### config.mk
export PLATFORM = asap7
export DESIGN_NAME = cpu_mem_sequencer
export DESIGN_NICKNAME = d
export VERILOG_FILES = /design/src/rtl/cpu_mem_pkg.sv /design/src/rtl/cpu_fetch_buffer.sv /design/src/rtl/cpu_mem_sequencer.sv
export SDC_FILE = /design/constraint.sdc
export NUM_CORES = 1
export LEC_CHECK = 0
export ABC_AREA = 1
export BUFFER_PORTS_ARGS = -buffer_cell BUFx3_ASAP7_75t_R
export CAP_MARGIN = 20
export CORE_UTILIZATION = 60
export CORNER = BC
export CTS_CLUSTER_DIAMETER = 8
export DETAILED_ROUTE_END_ITERATION = 7
export GPL_TIMING_DRIVEN = 0
export PLACE_DENSITY = 0.95
export RECOVER_POWER = 50
export SLEW_MARGIN = 20
export SYNTH_ARGS = -nofsm -noshare
export SYNTH_HDL_FRONTEND = slang
export SYNTH_SLANG_ARGS = --single-unit
### constraint.sdc
# times in ps, capacitances in fF
create_clock -name clock -period 420 [get_ports clock]
set_clock_uncertainty 20 [all_clocks]
set_input_delay 0 -clock clock [delete_from_list [all_inputs] [get_ports clock]]
set_output_delay 0 -clock clock [all_outputs]
set_load 5 [all_outputs]
### src/rtl/cpu_mem_pkg.sv
// Shared types and widths for the CPU/memory sequencer: FSM state encoding,
// bus widths, and the code-address helper used by the fetch path.
package cpu_mem_pkg;

    localparam int INSTR_W = 26;
    localparam int ADDR_W  = 16;
    localparam int DATA_W  = 8;

    typedef enum logic [2:0] {
        IDLE,
        FETCH,
        FWAIT,
        STEP,
        EXEC,
        DRD,
        DCAP,
        DWR
    } seqState_t;

    // Byte address of byte k of instruction ip; wraps modulo 2^ADDR_W.
    function automatic logic [ADDR_W-1:0] codeAddr(
        input logic [ADDR_W-1:0] base,
        input logic [ADDR_W-1:0] ip,
        input logic [1:0]        k
    );
        return base + {ip[ADDR_W-3:0], 2'b00} + {{(ADDR_W-2){1'b0}}, k};
    endfunction

endpackage

### src/rtl/cpu_fetch_buffer.sv
// Instruction byte assembly register and, when SEQ_IBUF_EN is defined,
// a one-entry instruction buffer (valid bit + IP tag) with write snooping.
module cpu_fetch_buffer
    import cpu_mem_pkg::*;
#(
    parameter logic [ADDR_W-1:0] CODE_BASE = 16'h8000
) (
    input  logic               clock,
    input  logic               resetN,
    input  logic               shiftEn,
    input  logic               loadEn,
    input  logic [DATA_W-1:0]  rdData,
    input  logic [ADDR_W-1:0]  fetchIp,
    input  logic               wrEn,
    input  logic [ADDR_W-1:0]  wrAddr,
    output logic [INSTR_W-1:0] instruction,
    output logic               hit
);

    localparam int HOLD_W = INSTR_W - DATA_W;

    // Holds byte0[1:0], byte1, byte2; byte0[7:2] falls off the top while shifting.
    logic [HOLD_W-1:0] holdReg;

    // NOTE: sequential state always uses non-blocking assignments so every
    // register samples pre-edge values regardless of statement order.
    always_ff @(posedge clock or negedge resetN) begin
        if (!resetN) begin
            holdReg     <= '0;
            instruction <= '0;
        end else begin
            if (shiftEn) holdReg <= {holdReg[HOLD_W-DATA_W-1:0], rdData};
            if (loadEn)  instruction <= {holdReg, rdData};
        end
    end

`ifdef SEQ_IBUF_EN
    logic              tagValid;
    logic [ADDR_W-1:0] tagIp;
    logic [ADDR_W-1:0] wrOffset;

    assign wrOffset = wrAddr - codeAddr(CODE_BASE, tagIp, 2'd0);

    always_ff @(posedge clock or negedge resetN) begin
        if (!resetN) begin
            tagValid <= 1'b0;
            tagIp    <= '0;
        end else if (loadEn) begin
            tagValid <= 1'b1;
            tagIp    <= fetchIp;
        end else if (wrEn && (wrOffset[ADDR_W-1:2] == '0)) begin
            tagValid <= 1'b0;
        end
    end

    assign hit = tagValid && (tagIp == fetchIp);
`else
    logic unusedIbufInputs;
    assign unusedIbufInputs = ^{fetchIp, wrEn, wrAddr};
    assign hit = 1'b0;
`endif

endmodule

### src/rtl/cpu_mem_sequencer.sv
// Sequences instruction fetch, CPU step and data read/write over one shared
// byte memory. Optional instruction buffer enabled by macro SEQ_IBUF_EN.
module cpu_mem_sequencer
    import cpu_mem_pkg::*;
#(
    parameter logic [ADDR_W-1:0] CODE_BASE = 16'h8000
) (
    input  logic               clock,
    input  logic               resetN,
    input  logic [ADDR_W-1:0]  instructionPointer,
    output logic [INSTR_W-1:0] instruction,
    output logic               cpuStep,
    input  logic               readValueIn,
    input  logic [ADDR_W-1:0]  addressIn,
    output logic [DATA_W-1:0]  valueIn,
    input  logic               writeValueOut,
    input  logic [ADDR_W-1:0]  addressOut,
    input  logic [DATA_W-1:0]  valueOut,
    output logic [ADDR_W-1:0]  memAddr,
    output logic [DATA_W-1:0]  memWrData,
    output logic               memRe,
    output logic               memWe,
    input  logic [DATA_W-1:0]  memRdData,
    output logic               busy
);

    seqState_t         state, nextState;
    logic [1:0]        byteCnt;
    logic [ADDR_W-1:0] fetchIp;
    logic [ADDR_W-1:0] rdAddrLat, wrAddrLat;
    logic [DATA_W-1:0] wrDataLat;
    logic              wrPending;
    logic              hit;
    logic              fetchHit;

    assign fetchHit = hit && (byteCnt == 2'd0);

    always_ff @(posedge clock or negedge resetN) begin
        if (!resetN) state <= IDLE;
        else         state <= nextState;
    end

    // NOTE: every always_comb output gets a default first so no path leaves
    // it unassigned, which would otherwise infer a latch.
    always_comb begin
        nextState = state;
        case (state)
            IDLE:  nextState = FETCH;
            FETCH: begin
                if (fetchHit)               nextState = STEP;
                else if (byteCnt == 2'd3)   nextState = FWAIT;
            end
            FWAIT: nextState = STEP;
            STEP:  nextState = EXEC;
            EXEC: begin
                if (readValueIn)        nextState = DRD;
                else if (writeValueOut) nextState = DWR;
                else                    nextState = FETCH;
            end
            DRD:   nextState = DCAP;
            DCAP:  nextState = wrPending ? DWR : FETCH;
            DWR:   nextState = FETCH;
            default: nextState = IDLE;
        endcase
    end

    // Datapath: IP is captured on the edge entering FETCH, requests in EXEC.
    always_ff @(posedge clock or negedge resetN) begin
        if (!resetN) begin
            byteCnt   <= '0;
            fetchIp   <= '0;
            rdAddrLat <= '0;
            wrAddrLat <= '0;
            wrDataLat <= '0;
            wrPending <= 1'b0;
            valueIn   <= '0;
        end else begin
            byteCnt <= (state == FETCH) ? byteCnt + 2'd1 : 2'd0;
            if (nextState == FETCH && state != FETCH) fetchIp <= instructionPointer;
            if (state == EXEC) begin
                rdAddrLat <= addressIn;
                wrAddrLat <= addressOut;
                wrDataLat <= valueOut;
                wrPending <= writeValueOut;
            end
            if (state == DCAP) valueIn <= memRdData;
        end
    end

    always_comb begin
        memAddr   = '0;
        memWrData = '0;
        memRe     = 1'b0;
        memWe     = 1'b0;
        cpuStep   = 1'b0;
        busy      = (state != IDLE);
        case (state)
            FETCH: begin
                memAddr = codeAddr(CODE_BASE, fetchIp, byteCnt);
                memRe   = !fetchHit;
            end
            STEP:  cpuStep = 1'b1;
            DRD: begin
                memAddr = rdAddrLat;
                memRe   = 1'b1;
            end
            DWR: begin
                memAddr   = wrAddrLat;
                memWrData = wrDataLat;
                memWe     = 1'b1;
            end
            default: ;
        endcase
    end

    cpu_fetch_buffer #(
        .CODE_BASE(CODE_BASE)
    ) fetchBuffer (
        .clock      (clock),
        .resetN     (resetN),
        .shiftEn    ((state == FETCH) && (byteCnt != 2'd0)),
        .loadEn     (state == FWAIT),
        .rdData     (memRdData),
        .fetchIp    (fetchIp),
        .wrEn       (state == DWR),
        .wrAddr     (wrAddrLat),
        .instruction(instruction),
        .hit        (hit)
    );

endmodule

Word-level counts from Yosys, hierarchy flattened:

Cells that the tools add are included.

* register bits: 112
* bits in latches: 0
* bits in writable memories: 0
* memory bits (read-only): 0
* input port bits: 68
* output and inout bits: 62
* memories: 0

* add/subtract/negate cells: 3
* multipliers: 0
* divide/modulo/power cells: 0
* $lt $le $gt $ge: 0
* equal/unequal tests: 10
* shift-type cells: 0
* mux-type cells: 11
* bitwise operators: 0
* reductions and logical operators: 7

Operator list (number)
* 16-bit one-hot mux with 3 select lines: 1
* 3-bit one-hot mux with 7 select lines: 1
* 16-bit adder (first input constant): 1
* 16-bit by 2-bit adder with 16-bit output: 1
* 3-bit == test (second input constant): 4
* 3-bit two-way mux: 4
* 8-bit two-way mux: 1
* 3-bit by 1-bit == test with 1-bit output (second input constant): 2
* 3-bit by 2-bit == test with 1-bit output (second input constant): 2
* 2-bit OR reduction: 2
* 3-bit zero test: 1
* 1-bit two-way mux: 3
* 3-bit by 1-bit != test with 1-bit output (second input constant): 1
* 3-bit nonzero test: 1
* 2-bit by 1-bit adder with 2-bit output (second input constant): 1
* 2-bit == test (second input constant): 1
* 1-bit logical AND: 2
* 2-bit two-way mux: 1
* 2-bit nonzero test: 1

Depth between registers and ports, before layout:

Gate-level depths: netlist of run 1.

* depth after elaboration: 5
* gate-level depth with buffers: 10

Hierarchy:

From an unflattened synthesis of run 1, not the netlist that was laid out.

* cell total of the unflattened synthesis: 598
* area total of the unflattened synthesis: 89.784 um^2

By module, submodules not included
* cpu_mem_sequencer: instances 1, cells each 381, area an instance 57.591 um^2
* cpu_fetch_buffer: instances 1, cells each 217, area an instance 32.193 um^2

Worst setup path before layout of run 1:

Ideal clock, no wire load.

* path kind: flip-flop to flip-flop
* start point: reg state[1]
* end point: reg fetchIp[10]
* library setup time: 14.9 ps
* arrival time: 206.2 ps
* data required time: 385.1 ps
* slack: 178.9 ps
* cell stages (with the launch flop): 10
* buffers on the path: 2
* clock period less this slack: 241.1 ps
* path through: DFFASRHQNx1 -> BUFx6f -> INVx4 -> NOR2x2 -> NAND2x2 -> OAI21x1 -> NOR3x1 -> BUFx12f -> NAND3x2 -> NAND2x2

* cells in the longest elaborated chain, start to end: 5
* elaborated cells between the ends (all ways): 14
* classes of those cells: eq/ne (9); mux (2); reduce/logical (3)

RTL lines
* start: declaration: line cpu_mem_sequencer.sv:27 `seqState_t state, nextState;`
* start signal: assignment: line cpu_mem_sequencer.sv:40 `else state <= nextState;`
* 3-bit == test or 3-bit zero test (tied branches): line cpu_mem_sequencer.sv:47 `case (state)`
* 2-bit OR reduction (no line)
* 3-bit one-hot mux with 7 select lines: line cpu_mem_sequencer.sv:47
* 3-bit by 1-bit == test with 1-bit output: line cpu_mem_sequencer.sv:79 `if (nextState == FETCH && state != FETCH) fetchIp <= instructionPointer;`
* 1-bit logical AND (*): line cpu_mem_sequencer.sv:79
* end signal: assignment: line cpu_mem_sequencer.sv:79
* end: declaration: line cpu_mem_sequencer.sv:29 `logic [ADDR_W-1:0] fetchIp;`

Every way passes the cells marked *; elsewhere a longest branch is shown, timed or not.
A chain may end at the register's enable or synchronous reset.

Worst setup path after layout of run 1:

* start point: reg state[1]
* end point: reg fetchIp[8]

The elaborated chain is that of the path after synthesis.

==> results of run 1 <==
[registers in the layout (all words and copies together), names as in the netlist]
register,count
wrPending,1
valueIn,8
wrAddrLat,16
fetchIp,14
state,3
wrDataLat,8
byteCnt,2
fetchBuffer.holdReg,18
fetchBuffer.instruction,26
rdAddrLat,16
[cell usage in the layout (no fill, tap or decap), types with 3 or more instances in the layout]
master,netlist,routed
TIEHIx1,1,112
NAND3x2,10,10
AND3x1,8,8
OA21x2,10,10
NAND2x2,13,13
BUFx4,0,9
NOR3x1,3,3
NAND2x1,19,19
DFFASRHQNx1,112,112
AO221x1,16,16
OAI21x1,17,17
BUFx3,4,99
AO21x1,85,85
NAND3x1,8,8
INVx1,96,96
NOR2x1,106,106
BUFx2,21,402
[cells by family (layout without fill, tap and decap cells)]
family                 Yosys count  count (layout)  share of synthesized area
AND/OR/NAND/NOR                170             170                      0.228
AO/OA/AOI/OAI                  130             130                      0.160
buffers and inverters          129             621                     0.0890
flip-flops                     112             112                      0.522
other                            1             112                   0.000538
[metal layers]
layer  track usage  vias up  wire [µm]
M6               0        0          2
M5          0.0496        6        202
M3           0.354     1505       1720
M1               -     2765          -
M2           0.317     4451        778
M7               0        -          0
M4          0.0400      227        702
[report_power, final]
part,leakage (nW),switching [W],total (W),internal [W]
sequential,13.0,0.000164,0.000865,0.000702
combinational,47.1,0.000956,0.00166,0.000707
clock,1.54,0.000152,0.000249,0.0000973
total,61.6,0.00127,0.00278,0.00151
[cell type report]
type,instances,area (µm²),area share
clock inverters,4,0.612,0.00483
plain buffers,30,2.81,0.0222
tie cells,112,4.90,0.0386
well taps,84,2.45,0.0193
inverters,99,4.42,0.0348
repair buffers,476,36.1,0.285
clock buffers,12,1.50,0.0118
flip-flops and latches,112,42.5,0.335
multi-input cells,300,31.5,0.249
[worst max-delay path, delay by kind of cell, from the launching register on]
| kind | cells | cell delay, ps |
|---|---|---|
| AOI/OAI and AO/OA | 1 | 30 |
| and+or+nand+nor | 5 | 92 |
| buffers and inverters | 5 | 88 |
| DFF | 1 | 47 |
[final timing paths]
path                                                         start                                 endpoint  cells past startpoint  slack, ps
max                                             state[1]$_DFF_PN0_                   fetchIp[8]$_DFFE_PN0P_                     11        118
min                                                   addressIn[9]                 rdAddrLat[9]$_DFFE_PN0P_                      7         -2
max reg2reg                                     state[1]$_DFF_PN0_                   fetchIp[8]$_DFFE_PN0P_                     11        118
min reg2reg                fetchBuffer.instruction[17]$_DFFE_PN0P_  fetchBuffer.instruction[17]$_DFFE_PN0P_                      2         30
max in group asynchronous                                   resetN                 wrAddrLat[9]$_DFFE_PN0P_                      9        203
min in group asynchronous                                   resetN  fetchBuffer.instruction[25]$_DFFE_PN0P_                      8         14
[what timing repair did]
action | CTS | global route
gates resized for setup | 0 | 0
hold buffers | 178 | 169
hold endpoints to repair | 193 | 81
[per-stage QoR]
step | utilization | total power [W] | hold slack (ps)
after global placement | 0.757 | 0.00212 | -6.19
after CTS | 0.877 | 0.00254 | -56.4
final | 0.963 | 0.00278 | -2.47
after detailed placement | 0.762 | 0.00214 | -15.9
after floorplan | - | 0.00185 | -36.9
after global routing | 0.963 | 0.00280 | -2.64
==> run metrics, run 1 <==
gr usage total=0.156; Post-Syn Area=81.3 µm²; ranking of synthesized cells by area=DFFASRHQNx1 52%, NOR2x1 11%, AO21x1 9.1%; Slew headroom=0.285; CP arrival=321 ps; library cells used by synthesis=26; # rows=42; data required time at the worst endpoint=439 ps; Routability Congestion=0.560; Routed wire per std cell=2.77 µm; critical path type=flip-flop to flip-flop; hpwl dp=1270 µm; latest clock arrival within the worst-skew pair=52 ps; diode count=0; post-synth top area cell=DFFASRHQNx1; grt ovf=0; Clock Tree Root=BUFx4; HP Class=input pin to flip-flop; worst slew pin tran=229 ps; Post-Syn Instances=542; share of cells above drive strength 1=0.490; CTS Sinks=112; synth cell count leaders=112 x DFFASRHQNx1, 106 x NOR2x1, 96 x INVx1; Power Density=21900 nW/µm²; Critical Path End Type=flip-flop; slowest stage cell, crit path=DFFASRHQNx1; dpl ws=168 ps; Fill cells=219; Core Area=132 µm²; max frequency=3310 MHz; IO Port Bufs=127; Final Critical Period=302 ps; largest net degree at the start of global routing=54; Die X=13.6 µm; leakage power=61.6 nW; Fin Hold WS=-2.47 ps; final slew viol count=0; Critical Path Source Type=flip-flop; fin cells=1229; Max Cap Viol=0; clk buf depth=2; Seq cells post-synth=112; outcome=finished, violations left; first-pass GRT wire length=3580 µm; Syn Area/Cell=0.150 µm²; num ports=130; Layout Nets=1208; Layout Cell Area excl Fill=127 µm²; Post-synth top flop=DFFASRHQNx1; Vias/cell=7.29; cells along the critical path=BUFx6f -> INVx4 -> NOR2x2 -> NAND2x2 -> OAI21x1 -> NOR3x1 -> BUFx12f -> NAND3x2 -> BUFx2 -> NAND2x2 -> BUFx2; register area share after synthesis=0.522; vias=8954; Final WS setup=118 ps; CTS Buf Count=9; die span in y=13.6 µm; Die Area=186 µm²; drc violations=0; TritonCTS clock tree=built; htree depth=3; TNS Setup=0 ps; initial drt markers=405; final setup violation count=0; vias in the first global route=6650; placed inst area=100 µm²; Pre-Repair DR Iteration Count=6; unrepaired setup endpoints after global routing=no; worst vdd ir=8970 µV; number of post-CTS setup repair buffers=0; Layout area overhead=56.0%; Synth async-reset ratio=1.00; Initial Util=0.617; synth warn=1; hold violation count in the final report=10; fin crit share=0.719; Reg clk slew, reported paths=28 ps; Synth top area share=0.522; Final ANT Viol Nets=0; count leader, synth=DFFASRHQNx1; worst-path fanout max=10; CP max stage delay=47 ps; violated checks=hold timing; DRT Wirelength=3410 µm; placed insts=866
No activity file was read; power rests on OpenSTA's default activity.
==> run 2, diff against run 1 <==
--- a/config.mk
+++ b/config.mk
@@ -5,15 +5,15 @@
 export SDC_FILE = /design/constraint.sdc
 export NUM_CORES = 1
 export LEC_CHECK = 0
-export ABC_AREA = 1
+export ABC_AREA = 0
 export BUFFER_PORTS_ARGS = -buffer_cell BUFx3_ASAP7_75t_R
 export CAP_MARGIN = 20
-export CORE_UTILIZATION = 60
+export CORE_UTILIZATION = 50
 export CORNER = BC
 export CTS_CLUSTER_DIAMETER = 8
 export DETAILED_ROUTE_END_ITERATION = 7
 export GPL_TIMING_DRIVEN = 0
-export PLACE_DENSITY = 0.95
+export PLACE_DENSITY = 0.86
 export RECOVER_POWER = 50
 export SLEW_MARGIN = 20
 export SYNTH_ARGS = -nofsm -noshare
==> constraint.sdc (replaced) <==
# times in ps, capacitances in fF
create_clock -name clock -period 245 [get_ports clock]
set_clock_uncertainty 20 [all_clocks]
set_input_delay 0 -clock clock [delete_from_list [all_inputs] [get_ports clock]]
set_output_delay 0 -clock clock [all_outputs]
set_load 5 [all_outputs]
==> run metrics, run 2 <==
Post-Syn Instances=537; final slew viol count=0; CP max stage delay=49 ps; max frequency=4050 MHz; placed insts=869; most common cell after layout, fill and taps aside=BUFx2; # rows=46; Comb pwr share=0.599; diode count=0; fin util=0.813; ranking of synthesized cells by area=DFFASRHQNx1 54%, AO21x1 7.4%, NOR2x1 7.4%; TNS Setup=-2.16 ps; latest clock arrival within the worst-skew pair=53 ps; Fill cells=490; cells along the critical path=BUFx3 -> AND2x2 -> AND2x2 -> BUFx2 -> BUFx3 -> NAND2x1 -> BUFx2 -> OA21x2 -> BUFx2; P_sw=0.00192 W; outcome=finished, violations left; htree depth=3; die span in y=14.5 µm; Synth async-reset ratio=1.00; Die Area=210 µm²; Biggest register=fetchBuffer.instruction; most frequent cells in the layout=405 x BUFx2, 122 x BUFx3, 112 x DFFASRHQNx1, 112 x TIEHIx1, 68 x INVx1; first-pass GRT wire length=3120 µm; Core Area=155 µm²; synth cell count leaders=112 x DFFASRHQNx1, 69 x INVx1, 66 x AO21x1, 66 x NOR2x1, 54 x OA21x2; Vias/cell=6.47; Final Critical Period=247 ps; vias=8101; CP Buf/Inv Count=5; library cells used by synthesis=25; delay-heaviest family, CP=buffers and inverters; TritonCTS clock tree=built; Critical Path Source Type=flip-flop; violated checks=setup timing; slowest stage cell, crit path=DFFASRHQNx1; Syn Area/Cell=0.146 µm²; gr usage total=0.116; Seq cells post-synth=112; fin crit share=1.01; DR WL M4=324 µm; Die X=14.5 µm; Slew headroom=0.434; fin cells=1252; CTS Buf Count=9; switching share of power=0.414; hpwl dp=1280 µm; Routability Congestion=0.602; Final ANT Viol Nets=0; Clock Tree Root=BUFx4; count leader, synth=DFFASRHQNx1; Post-synth top flop=DFFASRHQNx1; DRT Wirelength=2620 µm; hold violation count in the final report=0; HP Class=input pin to flip-flop; drc violations=0; Layout Cell Area excl Fill=126 µm²; Final WS setup=-2.06 ps; Synth top area share=0.543; post-synth top area cell=DFFASRHQNx1; Max Cap Viol=0; IO Port Bufs=127; clock power share=0.085; sequential power share=0.316; final setup violation count=2; Pre-Repair DR Iteration Count=4; Power Density=36800 nW/µm²; M3 routed WL=1450 µm; num ports=130; Largest regs=fetchBuffer.instruction x26, fetchBuffer.holdReg x18; CP most frequent cell=BUFx2; largest net degree at the start of global routing=52; Reg clk slew, reported paths=26 ps; grt ovf=0; Post-Syn Area=78.2 µm²; Largest register FFs=26; CTS Sinks=112; routed length on M2=687 µm; Layout area overhead=61.1%; critical path type=flip-flop to flip-flop; Layout Nets=1223; P_int=0.00272 W; Routed wire per std cell=2.09 µm; Initial Util=0.505; data required time at the worst endpoint=266 ps; Critical Path End Type=flip-flop; worst slew pin tran=181 ps; share of cells above drive strength 1=0.559; register area share after synthesis=0.543; placed inst area=97.5 µm²; Fin Hold WS=0.751 ps; CP arrival=268 ps; vias in the first global route=6411; clk buf depth=2; leakage power=64.2 nW; synth warn=1; worst-path fanout max=10; initial drt markers=206; worst vdd ir=9190 µV
## run 2: area by class of cell
| type | instances | area, µm² | share of cell area |
|---|---|---|---|
| flip-flops and latches | 112 | 42.5 | 0.337 |
| repair buffers | 496 | 37.8 | 0.300 |
| multi-input cells | 319 | 29.8 | 0.236 |
| tie cells | 112 | 4.90 | 0.0389 |
| inverters | 70 | 3.09 | 0.0245 |
| plain buffers | 35 | 2.93 | 0.0233 |
| well taps | 92 | 2.68 | 0.0213 |
| clock inverters | 6 | 1.27 | 0.0101 |
| clock buffers | 10 | 1.09 | 0.00868 |
## run 2: worst register-to-register path, stage delays in order, from the launching register on
cell and delay, ps:
DFFASRHQNx1 49, BUFx3 20, AND2x2 18, AND2x2 15
BUFx2 24, BUFx3 28, NAND2x1 16, BUFx2 16
OA21x2 16, BUFx2 13
## run 2: routing by layer
layer | GRT usage | part of all wire | up-vias
M6 | 0 | 0 | 0
M2 | 0.233 | 0.26 | 4135
M4 | 0.0340 | 0.12 | 177
M5 | 0.0348 | 0.060 | 0
M7 | 0 | 0 | -
M1 | - | - | 2844
M3 | 0.262 | 0.55 | 945
## run 2: per-stage QoR
stage	power [W]	worst slack, ps
3_3_place_gp	0.00371	26.0
4_1_cts	0.00438	0.347
6_report	0.00464	-2.06
2_1_floorplan	0.00322	35.9
5_1_grt	0.00473	-2.83
3_5_place_dp	0.00375	24.9
## run 2: power by group through the flow
stage,registers [W],clock network (W),logic [W]
6_report,0.00147,0.000395,0.00278
5_1_grt,0.00148,0.000409,0.00284
4_1_cts,0.00144,0.000387,0.00255
3_5_place_dp,0.00147,0,0.00229
3_3_place_gp,0.00146,0,0.00225
2_1_floorplan,0.00144,0,0.00178
## run 2: repair_timing
| action | in CTS | in global routing |
|---|---|---|
| gates resized for setup | 1 | 3 |
| setup buffers | 1 | 1 |
| hold endpoints to repair | 193 | 59 |
| hold buffers | 181 | 184 |
| setup endpoints to repair | 14 | 14 |
## run 2: logic make-up after synthesis
family / count (synthesis) / share of synthesized area
XOR/XNOR: 1 / 0.00205
buffers and inverters: 105 / 0.0761
flip-flops: 112 / 0.543
other: 1 / 0.000559
AND/OR/NAND/NOR: 169 / 0.191
AO/OA/AOI/OAI: 149 / 0.188
## run 2: final timing paths
path,from,endpoint,slack (ps),cells past startpoint
max in group asynchronous,resetN,wrDataLat[0]$_DFFE_PN0P_,122,8
min,memRdData[5],fetchBuffer.holdReg[5]$_DFFE_PN0P_,0.8,7
max reg2reg,state[1]$_DFF_PN0_,wrPending$_DFFE_PN0P_,-2,9
min reg2reg,fetchBuffer.holdReg[15]$_DFFE_PN0P_,fetchBuffer.holdReg[15]$_DFFE_PN0P_,21,1
min in group asynchronous,resetN,fetchBuffer.instruction[13]$_DFFE_PN0P_,19,8
max,state[1]$_DFF_PN0_,wrPending$_DFFE_PN0P_,-2,9
==> run 3, diff against run 2 <==
--- a/config.mk
+++ b/config.mk
@@ -14,7 +14,6 @@
 export DETAILED_ROUTE_END_ITERATION = 7
 export GPL_TIMING_DRIVEN = 0
 export PLACE_DENSITY = 0.86
-export RECOVER_POWER = 50
 export SLEW_MARGIN = 20
 export SYNTH_ARGS = -nofsm -noshare
 export SYNTH_HDL_FRONTEND = slang
==> run metrics, run 3 (synthesis gave the netlist of run 2 again) <==
outcome=finished, violations left; violated checks=setup timing; drc violations=0; CP Buf/Inv Count=5; Layout Cell Area excl Fill=127 µm²; Die Area=210 µm²; DR WL M4=323 µm; cells along the critical path=BUFx3 -> AND2x2 -> AND2x2 -> BUFx2 -> BUFx3 -> NAND2x1 -> BUFx2 -> OA21x2 -> BUFx2; Largest regs=fetchBuffer.instruction x26, fetchBuffer.holdReg x18; Max Cap Viol=0; Pre-Repair DR Iteration Count=4; most common cell after layout, fill and taps aside=BUFx2; Layout Nets=1223; final slew viol count=0; Final Critical Period=246 ps; Reg-to-Reg Start=state[1]$_DFF_PN0_; Reg-to-Reg End=wrPending$_DFFE_PN0P_; CP max stage delay=49 ps; DRT Wirelength=2620 µm; slowest stage cell, crit path=DFFASRHQNx1; worst-path fanout max=10; Endpoint, Worst Hold=fetchBuffer.holdReg[5]$_DFFE_PN0P_; placed insts=869; Power Density=36800 nW/µm²; CTS Buf Count=9; TritonCTS clock tree=built; # rows=46; HP Class=input pin to flip-flop; hold violation count in the final report=0; Crit path depth=9; Fill cells=474; latest clock arrival within the worst-skew pair=53 ps; hpwl dp=1280 µm; sequential cell area=42.5 µm²; Vias/cell=6.44; Reg clk slew, reported paths=26 ps; vias in the first global route=6411; IO Port Bufs=127; Fin Hold WS=1.10 ps; Largest register FFs=26; CP arrival=266 ps; Routability Congestion=0.602; Die X=14.5 µm; diode count=0; Final WS setup=-0.842 ps; Routed wire per std cell=2.09 µm; max frequency=4070 MHz; critical path type=flip-flop to flip-flop; clk buf depth=2; worst slew pin tran=73.6 ps; Layout area overhead=62.0%; delay-heaviest family, CP=buffers and inverters; R2R depth=9; Critical Path Source Type=flip-flop; Min-Delay Startpoint=memRdData[5]; htree depth=3; Initial Util=0.505; die span in y=14.5 µm; fin crit share=1.00; Slew headroom=0.770; Core Area=155 µm²; TNS Setup=-0.842 ps; Clock Tree Root=BUFx4; share of cells above drive strength 1=0.559; worst vdd ir=9200 µV; CP most frequent cell=BUFx2; grt ovf=0; most frequent cells in the layout=388 x BUFx2, 137 x BUFx3, 112 x DFFASRHQNx1, 112 x TIEHIx1, 68 x INVx1; Final ANT Viol Nets=0; vias=8059; data required time at the worst endpoint=266 ps; area of the multi-input gates=29.8 µm²; first-pass GRT wire length=3120 µm; routed length on M2=688 µm; gr usage total=0.116; setup slack, reg-to-reg=-0.8 ps; DR top layer=M5; Hold Path Stages=7; fin cells=1252; initial drt markers=222; M3 routed WL=1450 µm; Biggest register=fetchBuffer.instruction; largest net degree at the start of global routing=52; placed inst area=97.5 µm²; leakage power=65.1 nW; CTS Sinks=112; final setup violation count=1; num ports=130; Critical Path End Type=flip-flop; fin util=0.818
run 3: changes by cell type in the layout (fill, tap and decap cells not counted):
cell	before	now
BUFx16f	0	2
BUFx3	122	137
BUFx2	405	388
run 3: per-layer routing:
metal	vias up	track usage
M7	-	0
M6	0	0
M5	0	0.0348
M4	168	0.0340
M3	901	0.262
M2	4146	0.233
M1	2844	-
run 3: worst max path at each step:
stage	from	slack, ps	end
after floorplan	state[2]$_DFF_PN0_	36	fetchIp[10]$_DFFE_PN0P_
after global placement	state[1]$_DFF_PN0_	26	fetchIp[8]$_DFFE_PN0P_
after detailed placement	state[1]$_DFF_PN0_	25	fetchIp[5]$_DFFE_PN0P_
after CTS	state[1]$_DFF_PN0_	0.3	memAddr[3]
after global routing	state[1]$_DFF_PN0_	-3	wrPending$_DFFE_PN0P_
final	state[1]$_DFF_PN0_	-0.8	wrPending$_DFFE_PN0P_
run 3: final cells by class:
class / count / area share
multi-input cells: 319 / 0.235
flip-flops and latches: 112 / 0.335
clock buffers: 10 / 0.00863
clock inverters: 6 / 0.0100
inverters: 70 / 0.0244
plain buffers: 35 / 0.0231
well taps: 92 / 0.0212
repair buffers: 496 / 0.304
tie cells: 112 / 0.0387
run 3: worst min-delay path: cells and delay by family:
| kind | cells | cell delay (ps) |
|---|---|---|
| buffers and inverters | 6 | 73 |
| AO/OA/AOI/OAI | 1 | 15 |
run 3: where the power goes:
| group | internal, W | total (W) | switching (W) |
|---|---|---|---|
| Clock | 0.000131 | 0.000394 | 0.000263 |
| Combinational | 0.00140 | 0.00280 | 0.00140 |
| Sequential | 0.00120 | 0.00147 | 0.000262 |
run 3: metrics by stage:
stage               setup WS, ps  total power, W
floorplan                   35.9         0.00322
global placement            26.0         0.00371
detailed placement          24.9         0.00375
CTS                        0.347         0.00438
global route               -2.83         0.00475
finish                    -0.842         0.00466
run 3: what timing repair did:
| action | CTS | global route |
|---|---|---|
| setup endpoints to repair | 14 | 14 |
| hold buffers | 181 | 184 |
| cloned | 0 | 0 |
| endpoints found under the hold margin | 193 | 59 |
| setup buffers | 1 | 1 |
| gates resized for setup | 1 | 3 |
